--- src/rtl/cdb_pkg.sv ---
// Shared CDB types and default sizing for the arbiter and its users.
// XLEN falls back to 32 when the build does not supply it.
`ifndef XLEN
`define XLEN 32
`endif

package cdb_pkg;

    localparam int CDB_NUM_REQ   = 4;
    localparam int CDB_TAG_WIDTH = 4;
    localparam int CDB_XLEN      = `XLEN;
    localparam int CDB_SRC_W     = $clog2(CDB_NUM_REQ);

    typedef struct packed {
        logic                     valid;
        logic [CDB_TAG_WIDTH-1:0] tag;
        logic [CDB_XLEN-1:0]      value;
        logic [CDB_SRC_W-1:0]     src;
    } cdb_struct;

    function automatic cdb_struct cdb_pack(
        input logic                     valid,
        input logic [CDB_TAG_WIDTH-1:0] tag,
        input logic [CDB_XLEN-1:0]      value,
        input logic [CDB_SRC_W-1:0]     src
    );
        cdb_struct s;
        s.valid = valid;
        s.tag   = tag;
        s.value = value;
        s.src   = src;
        return s;
    endfunction

endpackage

--- src/rtl/rr_picker.sv ---
// Combinational find-first-set starting at a rotating pointer, wrapping
// from NUM_REQ-1 back to 0; produces a one-hot grant and its index.
module rr_picker #(
    parameter int NUM_REQ = 4,
    parameter int IDX_W   = $clog2(NUM_REQ)
) (
    input  logic [NUM_REQ-1:0] req,
    input  logic [IDX_W-1:0]   ptr,
    input  logic               enable,
    output logic [NUM_REQ-1:0] grant,
    output logic [IDX_W-1:0]   index,
    output logic               found
);

    always_comb begin
        int idx;
        idx   = 0;
        grant = '0;
        index = '0;
        found = 1'b0;
        for (int off = 0; off < NUM_REQ; off++) begin
            idx = int'(ptr) + off;
            if (idx >= NUM_REQ) begin
                idx = idx - NUM_REQ;
            end
            if (enable && !found && req[idx]) begin
                found      = 1'b1;
                grant[idx] = 1'b1;
                index      = IDX_W'(idx);
            end
        end
    end

endmodule

--- src/rtl/cdb_arbiter.sv ---
// Round-robin common-data-bus arbiter: one registered broadcast per cycle.
// Optional per-unit stall counters are built when CDB_PERF_EN is defined.
module cdb_arbiter
    import cdb_pkg::*;
#(
    parameter int NUM_REQ    = CDB_NUM_REQ,
    parameter int TAG_WIDTH  = CDB_TAG_WIDTH,
    parameter int DATA_WIDTH = CDB_XLEN
) (
    input  logic                            clk,
    input  logic                            rst,
    input  logic [NUM_REQ-1:0]              req_valid_i,
    input  logic [NUM_REQ*DATA_WIDTH-1:0]   req_value_i,
    input  logic [NUM_REQ*TAG_WIDTH-1:0]    req_tag_i,
    output logic [NUM_REQ-1:0]              busy_o,
    input  logic                            flush_i,
    output logic                            cdb_valid_o,
    output logic [DATA_WIDTH-1:0]           cdb_value_o,
    output logic [TAG_WIDTH-1:0]            cdb_tag_o,
    output logic [$clog2(NUM_REQ)-1:0]      cdb_src_o
`ifdef CDB_PERF_EN
    ,
    output logic [NUM_REQ*16-1:0]           stall_cnt_o
`endif
);

    localparam int IDX_W = $clog2(NUM_REQ);

    logic [IDX_W-1:0]      ptr_reg;
    logic [IDX_W-1:0]      ptr_next;
    logic [NUM_REQ-1:0]    grant;
    logic [IDX_W-1:0]      grant_idx;
    logic                  grant_any;
    logic [DATA_WIDTH-1:0] value_arr [NUM_REQ];
    logic [TAG_WIDTH-1:0]  tag_arr   [NUM_REQ];

    logic                  cdb_valid_reg;
    logic [DATA_WIDTH-1:0] cdb_value_reg;
    logic [TAG_WIDTH-1:0]  cdb_tag_reg;
    logic [IDX_W-1:0]      cdb_src_reg;

    generate
        for (genvar gi = 0; gi < NUM_REQ; gi++) begin : g_unit
            assign value_arr[gi] = req_value_i[gi*DATA_WIDTH +: DATA_WIDTH];
            assign tag_arr[gi]   = req_tag_i[gi*TAG_WIDTH +: TAG_WIDTH];
            assign busy_o[gi]    = req_valid_i[gi] & ~grant[gi];
        end
    endgenerate

    // Reset and flush both squash arbitration, so every requester sees busy.
    rr_picker #(
        .NUM_REQ (NUM_REQ),
        .IDX_W   (IDX_W)
    ) u_picker (
        .req    (req_valid_i),
        .ptr    (ptr_reg),
        .enable (~rst & ~flush_i),
        .grant  (grant),
        .index  (grant_idx),
        .found  (grant_any)
    );

    assign ptr_next = (grant_idx == IDX_W'(NUM_REQ - 1)) ? '0 : grant_idx + IDX_W'(1);

    always_ff @(posedge clk) begin
        if (rst) begin
            ptr_reg       <= '0;
            cdb_valid_reg <= 1'b0;
            cdb_value_reg <= '0;
            cdb_tag_reg   <= '0;
            cdb_src_reg   <= '0;
        end else begin
            cdb_valid_reg <= grant_any;
            if (grant_any) begin
                ptr_reg       <= ptr_next;
                cdb_value_reg <= value_arr[grant_idx];
                cdb_tag_reg   <= tag_arr[grant_idx];
                cdb_src_reg   <= grant_idx;
            end
        end
    end

    assign cdb_valid_o = cdb_valid_reg;
    assign cdb_value_o = cdb_value_reg;
    assign cdb_tag_o   = cdb_tag_reg;
    assign cdb_src_o   = cdb_src_reg;

`ifdef CDB_PERF_EN
    generate
        for (genvar gi = 0; gi < NUM_REQ; gi++) begin : g_stall
            logic [15:0] stall_reg;
            always_ff @(posedge clk) begin
                if (rst) begin
                    stall_reg <= '0;
                end else if (busy_o[gi] && stall_reg != 16'hFFFF) begin
                    stall_reg <= stall_reg + 16'd1;
                end
            end
            assign stall_cnt_o[gi*16 +: 16] = stall_reg;
        end
    endgenerate
`endif

endmodule
--- config.mk ---
export PLATFORM = ihp-sg13g2
export DESIGN_NAME = cdb_arbiter
export DESIGN_NICKNAME = d
export VERILOG_FILES = /design/src/rtl/cdb_pkg.sv /design/src/rtl/rr_picker.sv /design/src/rtl/cdb_arbiter.sv
export SDC_FILE = /design/constraint.sdc
export NUM_CORES = 1
export LEC_CHECK = 0
export ABC_AREA = 1
export ABC_CLOCK_PERIOD_IN_PS = 4600
export BUFFER_PORTS_ARGS = -buffer_cell sg13g2_buf_2
export CORE_ASPECT_RATIO = 0.7
export CORE_MARGIN = 25
export CORE_UTILIZATION = 52
export DETAILED_ROUTE_END_ITERATION = 7
export GPL_TIMING_DRIVEN = 1
export PLACE_DENSITY = 0.88
export SLEW_MARGIN = 25
export SYNTH_ARGS = -nofsm -noshare
export SYNTH_HDL_FRONTEND = slang
export SYNTH_HIERARCHICAL = 1
export SYNTH_SLANG_ARGS = --single-unit
--- constraint.sdc ---
create_clock -name clk -period 4.6 [get_ports clk]
set_input_delay 0.23 -clock clk [delete_from_list [all_inputs] [get_ports clk]]
set_output_delay 0.23 -clock clk [all_outputs]
set_load 0.005 [all_outputs]
==> metrics.txt, run 1 <==
# TYPE chip_impl_metric gauge
chip_impl_metric{name="routed_via_density",unit=""} 5.47
chip_impl_metric{name="timing_worst_slew_pin_value",unit="ns"} 0.410
chip_impl_metric{name="clock-sinks",unit=""} 41
chip_impl_metric{name="critical_path.max_fanout",unit=""} 8
chip_impl_metric{name="crit_required",unit="ns"} 4.71
chip_impl_metric{name="die_x",unit="microns"} 180
chip_impl_metric{name="die_h",unit="microns"} 141
chip_impl_metric{name="cts_max_path_buffers",unit=""} 2
chip_impl_info{name="synth_top_cell_by_area",value="dfrbpq_1"} 1
chip_impl_metric{name="clkLatencyLatePin",unit="ns"} 0.23
chip_impl_metric{name="antennaDiodeCount",unit=""} 0
chip_impl_info{name="synth_ff_type",value="dfrbpq_1"} 1
chip_impl_metric{name="synth.distinct_cells",unit=""} 28
chip_impl_metric{name="worst_slew_margin_rel",unit="%"} 83.6
chip_impl_metric{name="floorplan.initialDensity",unit="%"} 54.5
chip_impl_metric{name="max-vdd-ir-drop",unit="mV"} 7.02
chip_impl_metric{name="num-nets-final",unit=""} 911
chip_impl_metric{name="die_area",unit="sq mm"} 0.0253
chip_impl_metric{name="first_pass_grt_wire_length",unit="microns"} 28800
chip_impl_metric{name="post-route-drc-count",unit=""} 0
chip_impl_metric{name="final_layout_size_suffix_gt1_share",unit="%"} 28.4
chip_impl_metric{name="vias",unit=""} 4186
chip_impl_metric{name="syn-instance-count",unit=""} 505
chip_impl_metric{name="dpl.hpwl",unit="microns"} 17000
chip_impl_info{name="critPathSlowestCell",value="buf_1"} 1
chip_impl_info{name="tritoncts",value="done"} 1
chip_impl_metric{name="whs",unit="ns"} 0.192
chip_impl_metric{name="h-tree-depth",unit=""} 3
chip_impl_metric{name="placed_cells",unit=""} 749
chip_impl_info{name="critical_path.most_common_cell",value="nand2_1"} 1
chip_impl_metric{name="grt-ovfl-total",unit=""} 0
chip_impl_info{name="critical_path.cell_chain",value="buf_1 > xnor2_1 > nand2_1 > nand2_1 > nor2b_1 > nor3_2 > nand2_1 > nand2_1 > nand2_1 > nand2_1 > buf_1 > buf_1 > buf_1 > buf_1 > nand2_1 > nand3_1 > and3_1"} 1
chip_impl_metric{name="post_cts.repair.setup_buffers",unit=""} 0
chip_impl_metric{name="ctsHoldBuffers",unit=""} 0
chip_impl_metric{name="power.leakage",unit="nW"} 234
chip_impl_metric{name="grt_pass1_vias",unit=""} 4210
chip_impl_metric{name="number_of_max_fanout_violations_in_the_final_report",unit=""} 0
chip_impl_metric{name="well_tap_count",unit=""} 0
chip_impl_metric{name="clock_skew",unit="ns"} 0.00251
chip_impl_metric{name="pin_count",unit=""} 194
chip_impl_metric{name="grt_util_all_layers",unit="%"} 10.2
chip_impl_metric{name="cellPowerDensity",unit="mW/mm^2"} 242
chip_impl_metric{name="synth_seq_cells",unit=""} 41
chip_impl_metric{name="syn2layout_area_growth",unit="%"} 32.4
chip_impl_metric{name="critical_path_arrival",unit="ns"} 2.64
chip_impl_info{name="outcome",value="completed"} 1
chip_impl_metric{name="grt_start_max_net_pins",unit=""} 9
chip_impl_info{name="timing.hold.worst.class",value="in -> reg"} 1
chip_impl_metric{name="worst_path_largest_cell_delay",unit="ns"} 0.23
chip_impl_info{name="start_kind",value="flop"} 1
chip_impl_metric{name="netlist.area_leader.share",unit="%"} 32.8
chip_impl_metric{name="coreArea",unit="sq mm"} 0.0112
chip_impl_metric{name="post-route-period-util",unit="%"} 54.9
chip_impl_metric{name="synth_warnings",unit=""} 4
chip_impl_metric{name="ys_seq_area_share",unit="%"} 32.8
chip_impl_info{name="path_class",value="reg -> reg"} 1
chip_impl_metric{name="antenna_left",unit=""} 0
chip_impl_metric{name="fmax",unit="MHz"} 396
chip_impl_metric{name="gpl.final_weighted_congestion",unit=""} 0.591
chip_impl_metric{name="detailedRoute.firstPassIterationCount",unit=""} 4
chip_impl_metric{name="synth_area_per_cell",unit="sq um"} 12.1
chip_impl_metric{name="tritoncts.num_buffers",unit=""} 9
chip_impl_metric{name="worst_setup_hold_path_clk_slew",unit="ns"} 0.05
chip_impl_metric{name="drt_first_iter_violations",unit=""} 347
chip_impl_info{name="setup_repair_after_global_routing_missed_its_margin",value="false"} 1
chip_impl_metric{name="setup_violators_final",unit=""} 0
chip_impl_info{name="timing.critical_path.to_type",value="flop"} 1
chip_impl_metric{name="fp-row-count",unit=""} 23
chip_impl_metric{name="flip_flop_count_of_the_largest_register_after_layout",unit=""} 32
chip_impl_metric{name="finalHoldViolCount",unit=""} 0
chip_impl_metric{name="ctsResizeCount",unit=""} 0
chip_impl_metric{name="timing.setup.tns",unit="ns"} 0
chip_impl_metric{name="port_buffers",unit=""} 193
chip_impl_metric{name="layout_min_cycle_time",unit="ns"} 2.53
chip_impl_info{name="ctsRootBufferMaster",value="buf_4"} 1
chip_impl_metric{name="avgRoutedWirePerCell",unit="microns"} 25.4
chip_impl_metric{name="postLayoutCoreUtil",unit="%"} 72.2
chip_impl_metric{name="slew_viol_final",unit=""} 0
chip_impl_metric{name="max_cap_viol_count",unit=""} 0
chip_impl_metric{name="initial_antenna_violation_count",unit=""} 0
chip_impl_metric{name="wl",unit="microns"} 19400
chip_impl_metric{name="num-fill-cells",unit=""} 610
chip_impl_metric{name="mappedNetlistArea",unit="sq mm"} 0.00612
chip_impl_info{name="synth.top_cells.by_area",value="dfrbpq_1, nand2_1, nand3_1, a21oi_1, buf_8"} 1
chip_impl_metric{name="fin_cells",unit=""} 765
-- cell usage after synthesis (4+ instances only) --
| master | instances |
|---|---|
| nand2_1 | 184 |
| buf_2 | 13 |
| and3_1 | 18 |
| dfrbpq_1 | 41 |
| a21oi_1 | 43 |
| nand3_1 | 84 |
| o21ai_1 | 23 |
| nand2b_1 | 5 |
| nor2b_1 | 6 |
| nand2_2 | 5 |
| inv_4 | 4 |
| nor2_1 | 13 |
| inv_1 | 30 |
| buf_8 | 16 |
-- stage by stage --
| step | area (sq um) | power, mW | worst slack, ns |
|---|---|---|---|
| 2_1_floorplan | 6410 | 1.58 | 2.97 |
| 3_3_place_gp | 7930 | 1.74 | 2.27 |
| 3_5_place_dp | 7930 | 1.79 | 2.13 |
| 4_1_cts | 8100 | 1.96 | 2.11 |
| 5_1_grt | 8100 | 2.13 | 1.81 |
| 6_report | 8100 | 1.96 | 2.07 |
-- worst paths after layout --
kind	start	end	slack [ns]	cells past startpoint
max	ptr_reg[1]	cdb_tag_o[0]	2.07	17
min	req_tag_i[11]	cdb_tag_o[3]	0.19	3
max reg2reg	ptr_reg[1]	cdb_tag_o[0]	2.07	17
min reg2reg	cdb_src_o[0]	cdb_src_o[0]	0.32	2
-- worst max-delay path, delay by kind of cell (launching register included) --
family                    cells  cell delay (ns)
buffers and inverters         5             1.02
and+or+nand+nor              11             0.96
xor gates and xnor gates      1             0.22
DFF                           1             0.19
-- power breakdown --
group / total (mW) / internal (mW) / switching [mW]
Combinational: 1.09 / 0.402 / 0.686
Sequential: 0.709 / 0.665 / 0.0440
Clock: 0.167 / 0.0766 / 0.0905
Total: 1.96 / 1.14 / 0.820
-- placed cells by master (no fill, tap or decap) --
cell type,synthesis,layout
nor3_1,2,2
nand3_1,84,84
o21ai_1,23,23
xnor2_1,2,2
and3_1,18,18
nand2_1,184,184
buf_4,3,9
a21oi_2,1,1
nand2_2,5,5
nor3_2,1,1
nor2_2,1,1
nor2_1,13,13
nand4_1,1,1
a21oi_1,43,43
a22oi_1,2,2
nand2b_1,5,5
nor2b_1,6,6
buf_2,13,193
inv_1,30,37
tiehi,1,41
and2_1,1,1
inv_2,2,2
a21o_1,1,1
inv_8,1,1
inv_4,4,4
buf_1,1,44
dfrbpq_1,41,41
-- metal layers --
metal	vias up	global-route usage [%]	wire [microns]
Metal1	2145	-	-
Metal2	1868	26.3	10600
Metal3	169	15.6	8030
Metal4	4	0.125	793
Metal5	-	0	10
-- layout make-up --
| class | instances | area, sq um | share of cell area [%] |
|---|---|---|---|
| Clock inverter | 7 | 38.1 | 0.470 |
| Sequential cell | 41 | 2010 | 24.8 |
| Timing Repair Buffer | 237 | 2070 | 25.6 |
| Multi-Input combinational cell | 393 | 3320 | 40.9 |
| Inverter | 37 | 240 | 2.96 |
| Tie cell | 41 | 298 | 3.67 |
| Clock buffer | 9 | 131 | 1.61 |
-- kinds of logic (layout without fill, tap and decap cells) --
group	count (synthesis)	count (layout)	synth area share [%]
AND/OR/NAND/NOR	321	321	43.1
AO/OA/AOI/OAI	70	70	10.6
buffers and inverters	70	290	12.8
flip-flops	41	41	32.8
XOR/XNOR	2	2	0.475
other	1	41	0.119
Note: power is estimated with default switching activity, not from simulation.
==> inputs of run 2 (changes only) <==
--- a/config.mk
+++ b/config.mk
@@ -5,15 +5,15 @@
 export SDC_FILE = /design/constraint.sdc
 export NUM_CORES = 1
 export LEC_CHECK = 0
-export ABC_AREA = 1
-export ABC_CLOCK_PERIOD_IN_PS = 4600
+export ABC_AREA = 0
+export ABC_CLOCK_PERIOD_IN_PS = 2100
 export BUFFER_PORTS_ARGS = -buffer_cell sg13g2_buf_2
 export CORE_ASPECT_RATIO = 0.7
 export CORE_MARGIN = 25
-export CORE_UTILIZATION = 52
+export CORE_UTILIZATION = 42
 export DETAILED_ROUTE_END_ITERATION = 7
 export GPL_TIMING_DRIVEN = 1
-export PLACE_DENSITY = 0.88
+export PLACE_DENSITY = 0.78
 export SLEW_MARGIN = 25
 export SYNTH_ARGS = -nofsm -noshare
 export SYNTH_HDL_FRONTEND = slang
==> constraint.sdc (replaced) <==
create_clock -name clk -period 2.1 [get_ports clk]
set_input_delay 0.105 -clock clk [delete_from_list [all_inputs] [get_ports clk]]
set_output_delay 0.105 -clock clk [all_outputs]
set_load 0.005 [all_outputs]
==> run 2 against run 1 <==
  * Clock power up 110%
  * Sequential cell count did not move
  * Die area is 5.9% higher
  * Critical path depth fell by 7
  * Final area shrank 7.6%
  * Clock skew is 0.0016 ns higher
  * Utilization shrank 11 points
  * Maximum frequency is 47% higher
  * Highest routed layer unchanged
==> metrics.txt, run 2 <==
# TYPE chip_impl_metric gauge
chip_impl_info{name="outcome",value="completed"} 1
chip_impl_info{name="synth_top_cell_by_area",value="dfrbpq_1"} 1
chip_impl_metric{name="ctsResizeCount",unit=""} 0
chip_impl_metric{name="clock-sinks",unit=""} 41
chip_impl_metric{name="vias",unit=""} 2883
chip_impl_metric{name="max_cap_viol_count",unit=""} 0
chip_impl_metric{name="die_h",unit="microns"} 145
chip_impl_metric{name="well_tap_count",unit=""} 0
chip_impl_metric{name="dpl.hpwl",unit="microns"} 14200
chip_impl_metric{name="layout_min_cycle_time",unit="ns"} 1.72
chip_impl_metric{name="critical_path_arrival",unit="ns"} 1.84
chip_impl_info{name="timing.hold.worst.class",value="in -> reg"} 1
chip_impl_metric{name="totalPowerFinal",unit="mW"} 1.83
chip_impl_info{name="layout_common_cells",value="buf_2, a21oi_1, nor2b_1, nor2_1"} 1
chip_impl_metric{name="antenna_left",unit=""} 0
chip_impl_metric{name="global_routing_usage_on_metal3",unit="%"} 13.0
chip_impl_info{name="grt-busiest-layer",value="Metal2"} 1
chip_impl_info{name="critPathSlowestCell",value="mux4_1"} 1
chip_impl_info{name="worstReg2RegStart",value="ptr_reg[0]"} 1
chip_impl_metric{name="synth_area_per_cell",unit="sq um"} 19.0
chip_impl_metric{name="grt-ovfl-total",unit=""} 0
chip_impl_metric{name="ys_seq_area_share",unit="%"} 37.4
chip_impl_metric{name="power.leakage",unit="nW"} 339
chip_impl_metric{name="wl",unit="microns"} 16200
chip_impl_metric{name="netlist.area_leader.share",unit="%"} 37.4
chip_impl_metric{name="fmax",unit="MHz"} 581
chip_impl_metric{name="synth_seq_cells",unit=""} 41
chip_impl_metric{name="grt_pass1_vias",unit=""} 3184
chip_impl_metric{name="antennaDiodeCount",unit=""} 0
chip_impl_metric{name="number_of_max_fanout_violations_in_the_final_report",unit=""} 0
chip_impl_metric{name="drt_first_iter_violations",unit=""} 154
chip_impl_info{name="setup_repair_after_global_routing_missed_its_margin",value="false"} 1
chip_impl_metric{name="max-vdd-ir-drop",unit="mV"} 2.28
chip_impl_metric{name="flip_flop_count_of_the_largest_register_after_layout",unit=""} 32
chip_impl_metric{name="die_area",unit="sq mm"} 0.0268
chip_impl_info{name="critical_path.cell_chain",value="buf_1 > nand2b_1 > a21o_1 > a22oi_1 > a21oi_1 > buf_4 > buf_1 > mux4_1 > a21oi_1 > nor2_1"} 1
chip_impl_info{name="worst_hold_launch",value="rst"} 1
chip_impl_metric{name="crit_required",unit="ns"} 2.22
chip_impl_metric{name="critical_path.max_fanout",unit=""} 8
chip_impl_metric{name="synth.distinct_cells",unit=""} 26
chip_impl_metric{name="syn2layout_area_growth",unit="%"} 39.3
chip_impl_metric{name="grt_start_max_net_pins",unit=""} 9
chip_impl_metric{name="h-tree-depth",unit=""} 3
chip_impl_metric{name="slew_viol_final",unit=""} 0
chip_impl_metric{name="worst_slew_margin_rel",unit="%"} 88.6
chip_impl_metric{name="grt_util_all_layers",unit="%"} 7.96
chip_impl_metric{name="worst_r2r_path_depth",unit=""} 10
chip_impl_metric{name="first_pass_grt_wire_length",unit="microns"} 23400
chip_impl_metric{name="synth_warnings",unit=""} 4
chip_impl_metric{name="die_x",unit="microns"} 185
chip_impl_metric{name="cellPowerDensity",unit="mW/mm^2"} 244
chip_impl_metric{name="grt_metal4_use",unit="%"} 0
chip_impl_info{name="tritoncts",value="done"} 1
chip_impl_metric{name="finalHoldViolCount",unit=""} 0
chip_impl_metric{name="post-route-drc-count",unit=""} 0
chip_impl_info{name="synth_ff_type",value="dfrbpq_1"} 1
chip_impl_metric{name="final_layout_size_suffix_gt1_share",unit="%"} 38.9
chip_impl_metric{name="mappedNetlistArea",unit="sq mm"} 0.00537
chip_impl_metric{name="worst_setup_hold_path_clk_slew",unit="ns"} 0.05
chip_impl_info{name="synth.top_cells.by_area",value="dfrbpq_1, mux4_1, a21oi_1, nor2b_1, nor2_1"} 1
chip_impl_metric{name="setup_violators_final",unit=""} 0
chip_impl_metric{name="initial_antenna_violation_count",unit=""} 0
chip_impl_metric{name="num-nets-final",unit=""} 693
chip_impl_metric{name="syn-instance-count",unit=""} 283
chip_impl_metric{name="timing.setup.tns",unit="ns"} 0
chip_impl_info{name="ctsRootBufferMaster",value="buf_4"} 1
chip_impl_metric{name="ctsHoldBuffers",unit=""} 0
chip_impl_metric{name="pin_count",unit=""} 194
chip_impl_metric{name="detailedRoute.firstPassIterationCount",unit=""} 4
chip_impl_metric{name="cts_max_path_buffers",unit=""} 2
chip_impl_metric{name="coreArea",unit="sq mm"} 0.0122
chip_impl_metric{name="post-route-period-util",unit="%"} 82.0
chip_impl_metric{name="tritoncts.num_buffers",unit=""} 9
chip_impl_metric{name="floorplan.initialDensity",unit="%"} 44.1
chip_impl_metric{name="clkLatencyLatePin",unit="ns"} 0.23
chip_impl_metric{name="gpl.final_weighted_congestion",unit=""} 0.630
chip_impl_info{name="start_kind",value="flop"} 1
chip_impl_info{name="worst_r2r_endpoint",value="cdb_value_o[10]"} 1
chip_impl_metric{name="post_cts.repair.setup_buffers",unit=""} 0
chip_impl_metric{name="worst_path_largest_cell_delay",unit="ns"} 0.30
chip_impl_metric{name="avgRoutedWirePerCell",unit="microns"} 29.7
chip_impl_info{name="top_cells_by_count_synth",value="a21oi_1, nor2b_1, nor2_1"} 1
chip_impl_metric{name="routed_via_density",unit=""} 5.27
chip_impl_info{name="path_class",value="reg -> reg"} 1
chip_impl_info{name="layout_commonest_cell",value="buf_2"} 1
chip_impl_info{name="synth_most_common_cell",value="a21oi_1"} 1
chip_impl_metric{name="worst-r2r-setup-slack",unit="ns"} 0.38
chip_impl_metric{name="whs_path_depth",unit=""} 2
chip_impl_metric{name="clock_skew",unit="ns"} 0.00408
chip_impl_info{name="timing.critical_path.to_type",value="flop"} 1
chip_impl_metric{name="timing_worst_slew_pin_value",unit="ns"} 0.285
chip_impl_metric{name="grt_use_metal2",unit="%"} 19.4
chip_impl_metric{name="fp-row-count",unit=""} 24
chip_impl_metric{name="port_buffers",unit=""} 193
chip_impl_info{name="worst_hold_path.endpoint",value="cdb_tag_o[1]"} 1
-- run 2: worst max-delay path: cells and delay by family (launching register included) --
family	cells	cell delay, ns
AO/OA/AOI/OAI	4	0.39
multiplexers	1	0.30
flip-flops	1	0.20
buffers and inverters	3	0.55
AND/OR/NAND/NOR	2	0.19
-- run 2: per-layer routing --
| metal | wire [microns] | vias up |
|---|---|---|
| Metal3 | 7480 | 49 |
| Metal4 | 265 | 6 |
| Metal2 | 8460 | 1261 |
| Metal5 | 17 | - |
| Metal1 | - | 1567 |
-- run 2: worst max path at each step --
stage / startpoint / to / slack (ns) / cells after the start
after floorplan: rst / cdb_tag_o[0] / 0.50 / 12
after global placement: rst / cdb_tag_o[2] / 0.28 / 11
after detailed placement: rst / cdb_value_o[12] / 0.26 / 11
after CTS: ptr_reg[1] / cdb_value_o[12] / 0.39 / 10
after global routing: ptr_reg[1] / cdb_value_o[12] / 0.24 / 10
final: ptr_reg[0] / cdb_value_o[10] / 0.38 / 10
-- run 2: power by group --
part | internal, mW | switching [mW] | total [mW]
registers | 1.10 | 0.0120 | 1.11
clock network | 0.167 | 0.185 | 0.353
logic | 0.213 | 0.147 | 0.359
-- run 2: area by class of cell --
class	instances	area [sq um]
tie cells	41	298
clock inverters	7	38.1
fillers	650	4710
inverters	6	32.7
multi-input cells	208	2900
clock buffers	9	131
repair buffers	235	2080
flip-flops and latches	41	2010
-- run 2: cells by family after synthesis --
kind of cell / after synthesis / synth area share (%)
and+or+nand+nor: 112 / 17.9
AOI/OAI and AO/OA: 59 / 10.3
DFF: 41 / 37.4
muxes: 36 / 25.5
buffers and inverters: 33 / 8.51
xor gates and xnor gates: 1 / 0.270
other: 1 / 0.135
-- run 2: through the flow --
stage	utilization [%]	cells	hold slack (ns)	cell area, sq um	worst slack (ns)
2_1_floorplan	-	323	0.260	5660	0.496
3_3_place_gp	60.0	531	0.288	7310	0.282
3_5_place_dp	60.0	531	0.293	7310	0.265
4_1_cts	61.4	547	0.0457	7480	0.386
5_1_grt	61.4	547	0.0542	7480	0.235
6_report	61.4	547	0.0528	7480	0.378
==> inputs of run 3 (changes only) <==
--- a/config.mk
+++ b/config.mk
@@ -5,15 +5,15 @@
 export SDC_FILE = /design/constraint.sdc
 export NUM_CORES = 1
 export LEC_CHECK = 0
-export ABC_AREA = 0
-export ABC_CLOCK_PERIOD_IN_PS = 2100
+export ABC_AREA = 1
+export ABC_CLOCK_PERIOD_IN_PS = 1400
 export BUFFER_PORTS_ARGS = -buffer_cell sg13g2_buf_2
 export CORE_ASPECT_RATIO = 0.7
 export CORE_MARGIN = 25
-export CORE_UTILIZATION = 42
+export CORE_UTILIZATION = 44
 export DETAILED_ROUTE_END_ITERATION = 7
 export GPL_TIMING_DRIVEN = 1
-export PLACE_DENSITY = 0.78
+export PLACE_DENSITY = 0.79
 export SLEW_MARGIN = 25
 export SYNTH_ARGS = -nofsm -noshare
 export SYNTH_HDL_FRONTEND = slang
==> constraint.sdc (replaced) <==
create_clock -name clk -period 1.4 [get_ports clk]
set_input_delay 0.07 -clock clk [delete_from_list [all_inputs] [get_ports clk]]
set_output_delay 0.07 -clock clk [all_outputs]
set_load 0.005 [all_outputs]
==> run 3 against run 2 <==
  * The flow now finishes with violations (setup timing)
  * Clock power up 130%
  * First-iteration DRC count up 82%
  * Total power rose to 5.2 times the previous value
  * Routed wire length up 27%
  * Critical path type unchanged
  * Largest cell class unchanged
  * Highest routed layer is now Metal4
==> metrics.txt, run 3 (synthesis gave the netlist of run 1 again) <==
# TYPE chip_impl_metric gauge
chip_impl_metric{name="detailedRoute.firstPassIterationCount",unit=""} 4
chip_impl_metric{name="fp-row-count",unit=""} 25
chip_impl_metric{name="fmax",unit="MHz"} 584
chip_impl_metric{name="grt_metal4_use",unit="%"} 0.239
chip_impl_metric{name="syn2layout_area_growth",unit="%"} 61.5
chip_impl_metric{name="wl_metal3",unit="microns"} 8580
chip_impl_info{name="timing.critical_path.to_type",value="flop"} 1
chip_impl_metric{name="power.leakage",unit="nW"} 293
chip_impl_metric{name="tritoncts.num_buffers",unit=""} 9
chip_impl_metric{name="final_layout_size_suffix_gt1_share",unit="%"} 39.9
chip_impl_info{name="tritoncts",value="done"} 1
chip_impl_info{name="failed_checks",value="setup timing"} 1
chip_impl_metric{name="drt_first_iter_violations",unit=""} 280
chip_impl_metric{name="grt_pass1_vias",unit=""} 4485
chip_impl_metric{name="port_buffers",unit=""} 193
chip_impl_metric{name="crit_required",unit="ns"} 1.46
chip_impl_metric{name="slew_viol_final",unit=""} 0
chip_impl_metric{name="coreArea",unit="sq mm"} 0.0132
chip_impl_metric{name="internal_power",unit="mW"} 6.07
chip_impl_metric{name="ctsHoldBuffers",unit=""} 0
chip_impl_metric{name="comb_power_share",unit="%"} 66.2
chip_impl_metric{name="dpl.hpwl",unit="microns"} 17300
chip_impl_metric{name="switching_share",unit="%"} 35.5
chip_impl_metric{name="floorplan.initialDensity",unit="%"} 46.2
chip_impl_metric{name="routed_via_density",unit=""} 5.18
chip_impl_metric{name="post-route-period-util",unit="%"} 122
chip_impl_metric{name="global_routing_usage_on_metal3",unit="%"} 14.7
chip_impl_metric{name="max-vdd-ir-drop",unit="mV"} 20.1
chip_impl_metric{name="number_of_max_fanout_violations_in_the_final_report",unit=""} 0
chip_impl_info{name="setup_repair_after_global_routing_missed_its_margin",value="true"} 1
chip_impl_metric{name="well_tap_count",unit=""} 0
chip_impl_metric{name="layout_min_cycle_time",unit="ns"} 1.71
chip_impl_info{name="layout_common_cells",value="buf_2, nand2_1, nand3_1, buf_1, nand2_2"} 1
chip_impl_metric{name="antenna_left",unit=""} 0
chip_impl_metric{name="clock_skew",unit="ns"} 0.00470
chip_impl_metric{name="max_cap_viol_count",unit=""} 0
chip_impl_info{name="layout_commonest_cell",value="buf_2"} 1
chip_impl_info{name="outcome",value="finished with violations"} 1
chip_impl_metric{name="wl",unit="microns"} 20600
chip_impl_info{name="timing.hold.worst.class",value="in -> reg"} 1
chip_impl_metric{name="setup_violators_final",unit=""} 44
chip_impl_metric{name="final.setup.worst_slack",unit="ns"} -0.314
chip_impl_metric{name="grt_util_all_layers",unit="%"} 9.49
chip_impl_metric{name="avgRoutedWirePerCell",unit="microns"} 24.6
chip_impl_metric{name="clock-sinks",unit=""} 41
chip_impl_info{name="ctsRootBufferMaster",value="buf_8"} 1
chip_impl_metric{name="die_x",unit="microns"} 191
chip_impl_metric{name="timing.setup.tns",unit="ns"} -9.92
chip_impl_metric{name="postLayoutCoreUtil",unit="%"} 74.6
chip_impl_metric{name="finalHoldViolCount",unit=""} 0
chip_impl_metric{name="clock_group_share_of_total_power",unit="%"} 8.8
chip_impl_metric{name="die_area",unit="sq mm"} 0.0284
chip_impl_metric{name="worst_slew_margin_rel",unit="%"} 90.0
chip_impl_metric{name="grt-ovfl-total",unit=""} 0
chip_impl_metric{name="placed_cells",unit=""} 807
chip_impl_metric{name="antennaDiodeCount",unit=""} 0
chip_impl_metric{name="vias",unit=""} 4339
chip_impl_metric{name="cellPowerDensity",unit="mW/mm^2"} 952
chip_impl_metric{name="grt_start_max_net_pins",unit=""} 9
chip_impl_metric{name="post-route-drc-count",unit=""} 0
chip_impl_metric{name="num-nets-final",unit=""} 984
chip_impl_metric{name="fin_cells",unit=""} 838
chip_impl_metric{name="first_pass_grt_wire_length",unit="microns"} 30100
chip_impl_metric{name="critical_path_arrival",unit="ns"} 1.78
chip_impl_metric{name="pin_count",unit=""} 194
chip_impl_metric{name="whs",unit="ns"} 0.0642
chip_impl_info{name="grt-busiest-layer",value="Metal2"} 1
chip_impl_info{name="start_kind",value="flop"} 1
chip_impl_metric{name="seq_power_share",unit="%"} 25.0
chip_impl_metric{name="timing_worst_slew_pin_value",unit="ns"} 0.251
chip_impl_metric{name="clkLatencyLatePin",unit="ns"} 0.18
chip_impl_metric{name="num-fill-cells",unit=""} 653
chip_impl_metric{name="cts_max_path_buffers",unit=""} 2
chip_impl_metric{name="initial_antenna_violation_count",unit=""} 0
chip_impl_metric{name="worst_setup_hold_path_clk_slew",unit="ns"} 0.03
chip_impl_metric{name="critical_path.max_fanout",unit=""} 7
chip_impl_metric{name="flip_flop_count_of_the_largest_register_after_layout",unit=""} 32
chip_impl_metric{name="die_h",unit="microns"} 149
chip_impl_metric{name="grt_use_metal2",unit="%"} 24.2
chip_impl_metric{name="totalPowerFinal",unit="mW"} 9.41
chip_impl_metric{name="h-tree-depth",unit=""} 3
chip_impl_metric{name="metal4RoutedLength",unit="microns"} 753
chip_impl_metric{name="routedLengthmetal2",unit="microns"} 11300
chip_impl_metric{name="gpl.final_weighted_congestion",unit=""} 0.605
chip_impl_info{name="path_class",value="reg -> reg"} 1
chip_impl_metric{name="p_switching",unit="mW"} 3.34
## run 3: layout make-up
class,instances,area [sq um],share of cell area (%)
flip-flops and latches,41,2010,20.4
tie cells,41,298,3.01
clock buffers,9,212,2.15
multi-input cells,393,3560,36.0
clock inverters,7,38.1,0.386
repair buffers,310,3520,35.6
inverters,37,247,2.50
## run 3: what timing repair did
action,CTS,global route
setup endpoints to repair,44,45
pin swaps,40,29
resized for setup,73,31
setup buffers,13,4
## run 3: worst paths after layout
kind	from	endpoint	slack, ns	cells past startpoint
setup / recovery	ptr_reg[0]	cdb_tag_o[0]	-0.31	13
hold / removal	req_tag_i[11]	cdb_tag_o[3]	0.06	3
setup reg to reg	ptr_reg[0]	cdb_tag_o[0]	-0.31	13
hold reg to reg	cdb_value_o[16]	cdb_value_o[16]	0.32	2
## run 3: stage by stage
stage	worst slack [ns]	area, sq um
after floorplan	-0.0206	6470
after global placement	-0.205	8800
after detailed placement	-0.250	8800
after CTS	-0.225	9690
after global routing	-0.406	9880
final	-0.314	9880
## run 3: layer usage
layer | up-vias | part of all wire, %
Metal1 | 2294 | -
Metal2 | 1959 | 55
Metal3 | 86 | 42
Metal4 | 0 | 3.6
Metal5 | - | 0
## run 3: power groups by stage
stage	Combinational, mW	Clock (mW)	Sequential (mW)
final	6.23	0.825	2.36
after global routing	6.76	0.890	2.39
after CTS	5.86	0.825	2.36
after detailed placement	4.76	0	2.37
after global placement	4.62	0	2.35
after floorplan	2.92	0	2.34
## run 3: critical path, cell delays in order, from the launching register on
cell	delay (ns)
dfrbpq_2	0.23
o21ai_1	0.24
inv_1	0.10
a21oi_2	0.12
buf_1	0.10
nor2_2	0.04
a21oi_2	0.06
nand3_1	0.11
buf_8	0.11
nor2_2	0.11
buf_8	0.11
buf_16	0.07
nand3_1	0.09
and3_1	0.10
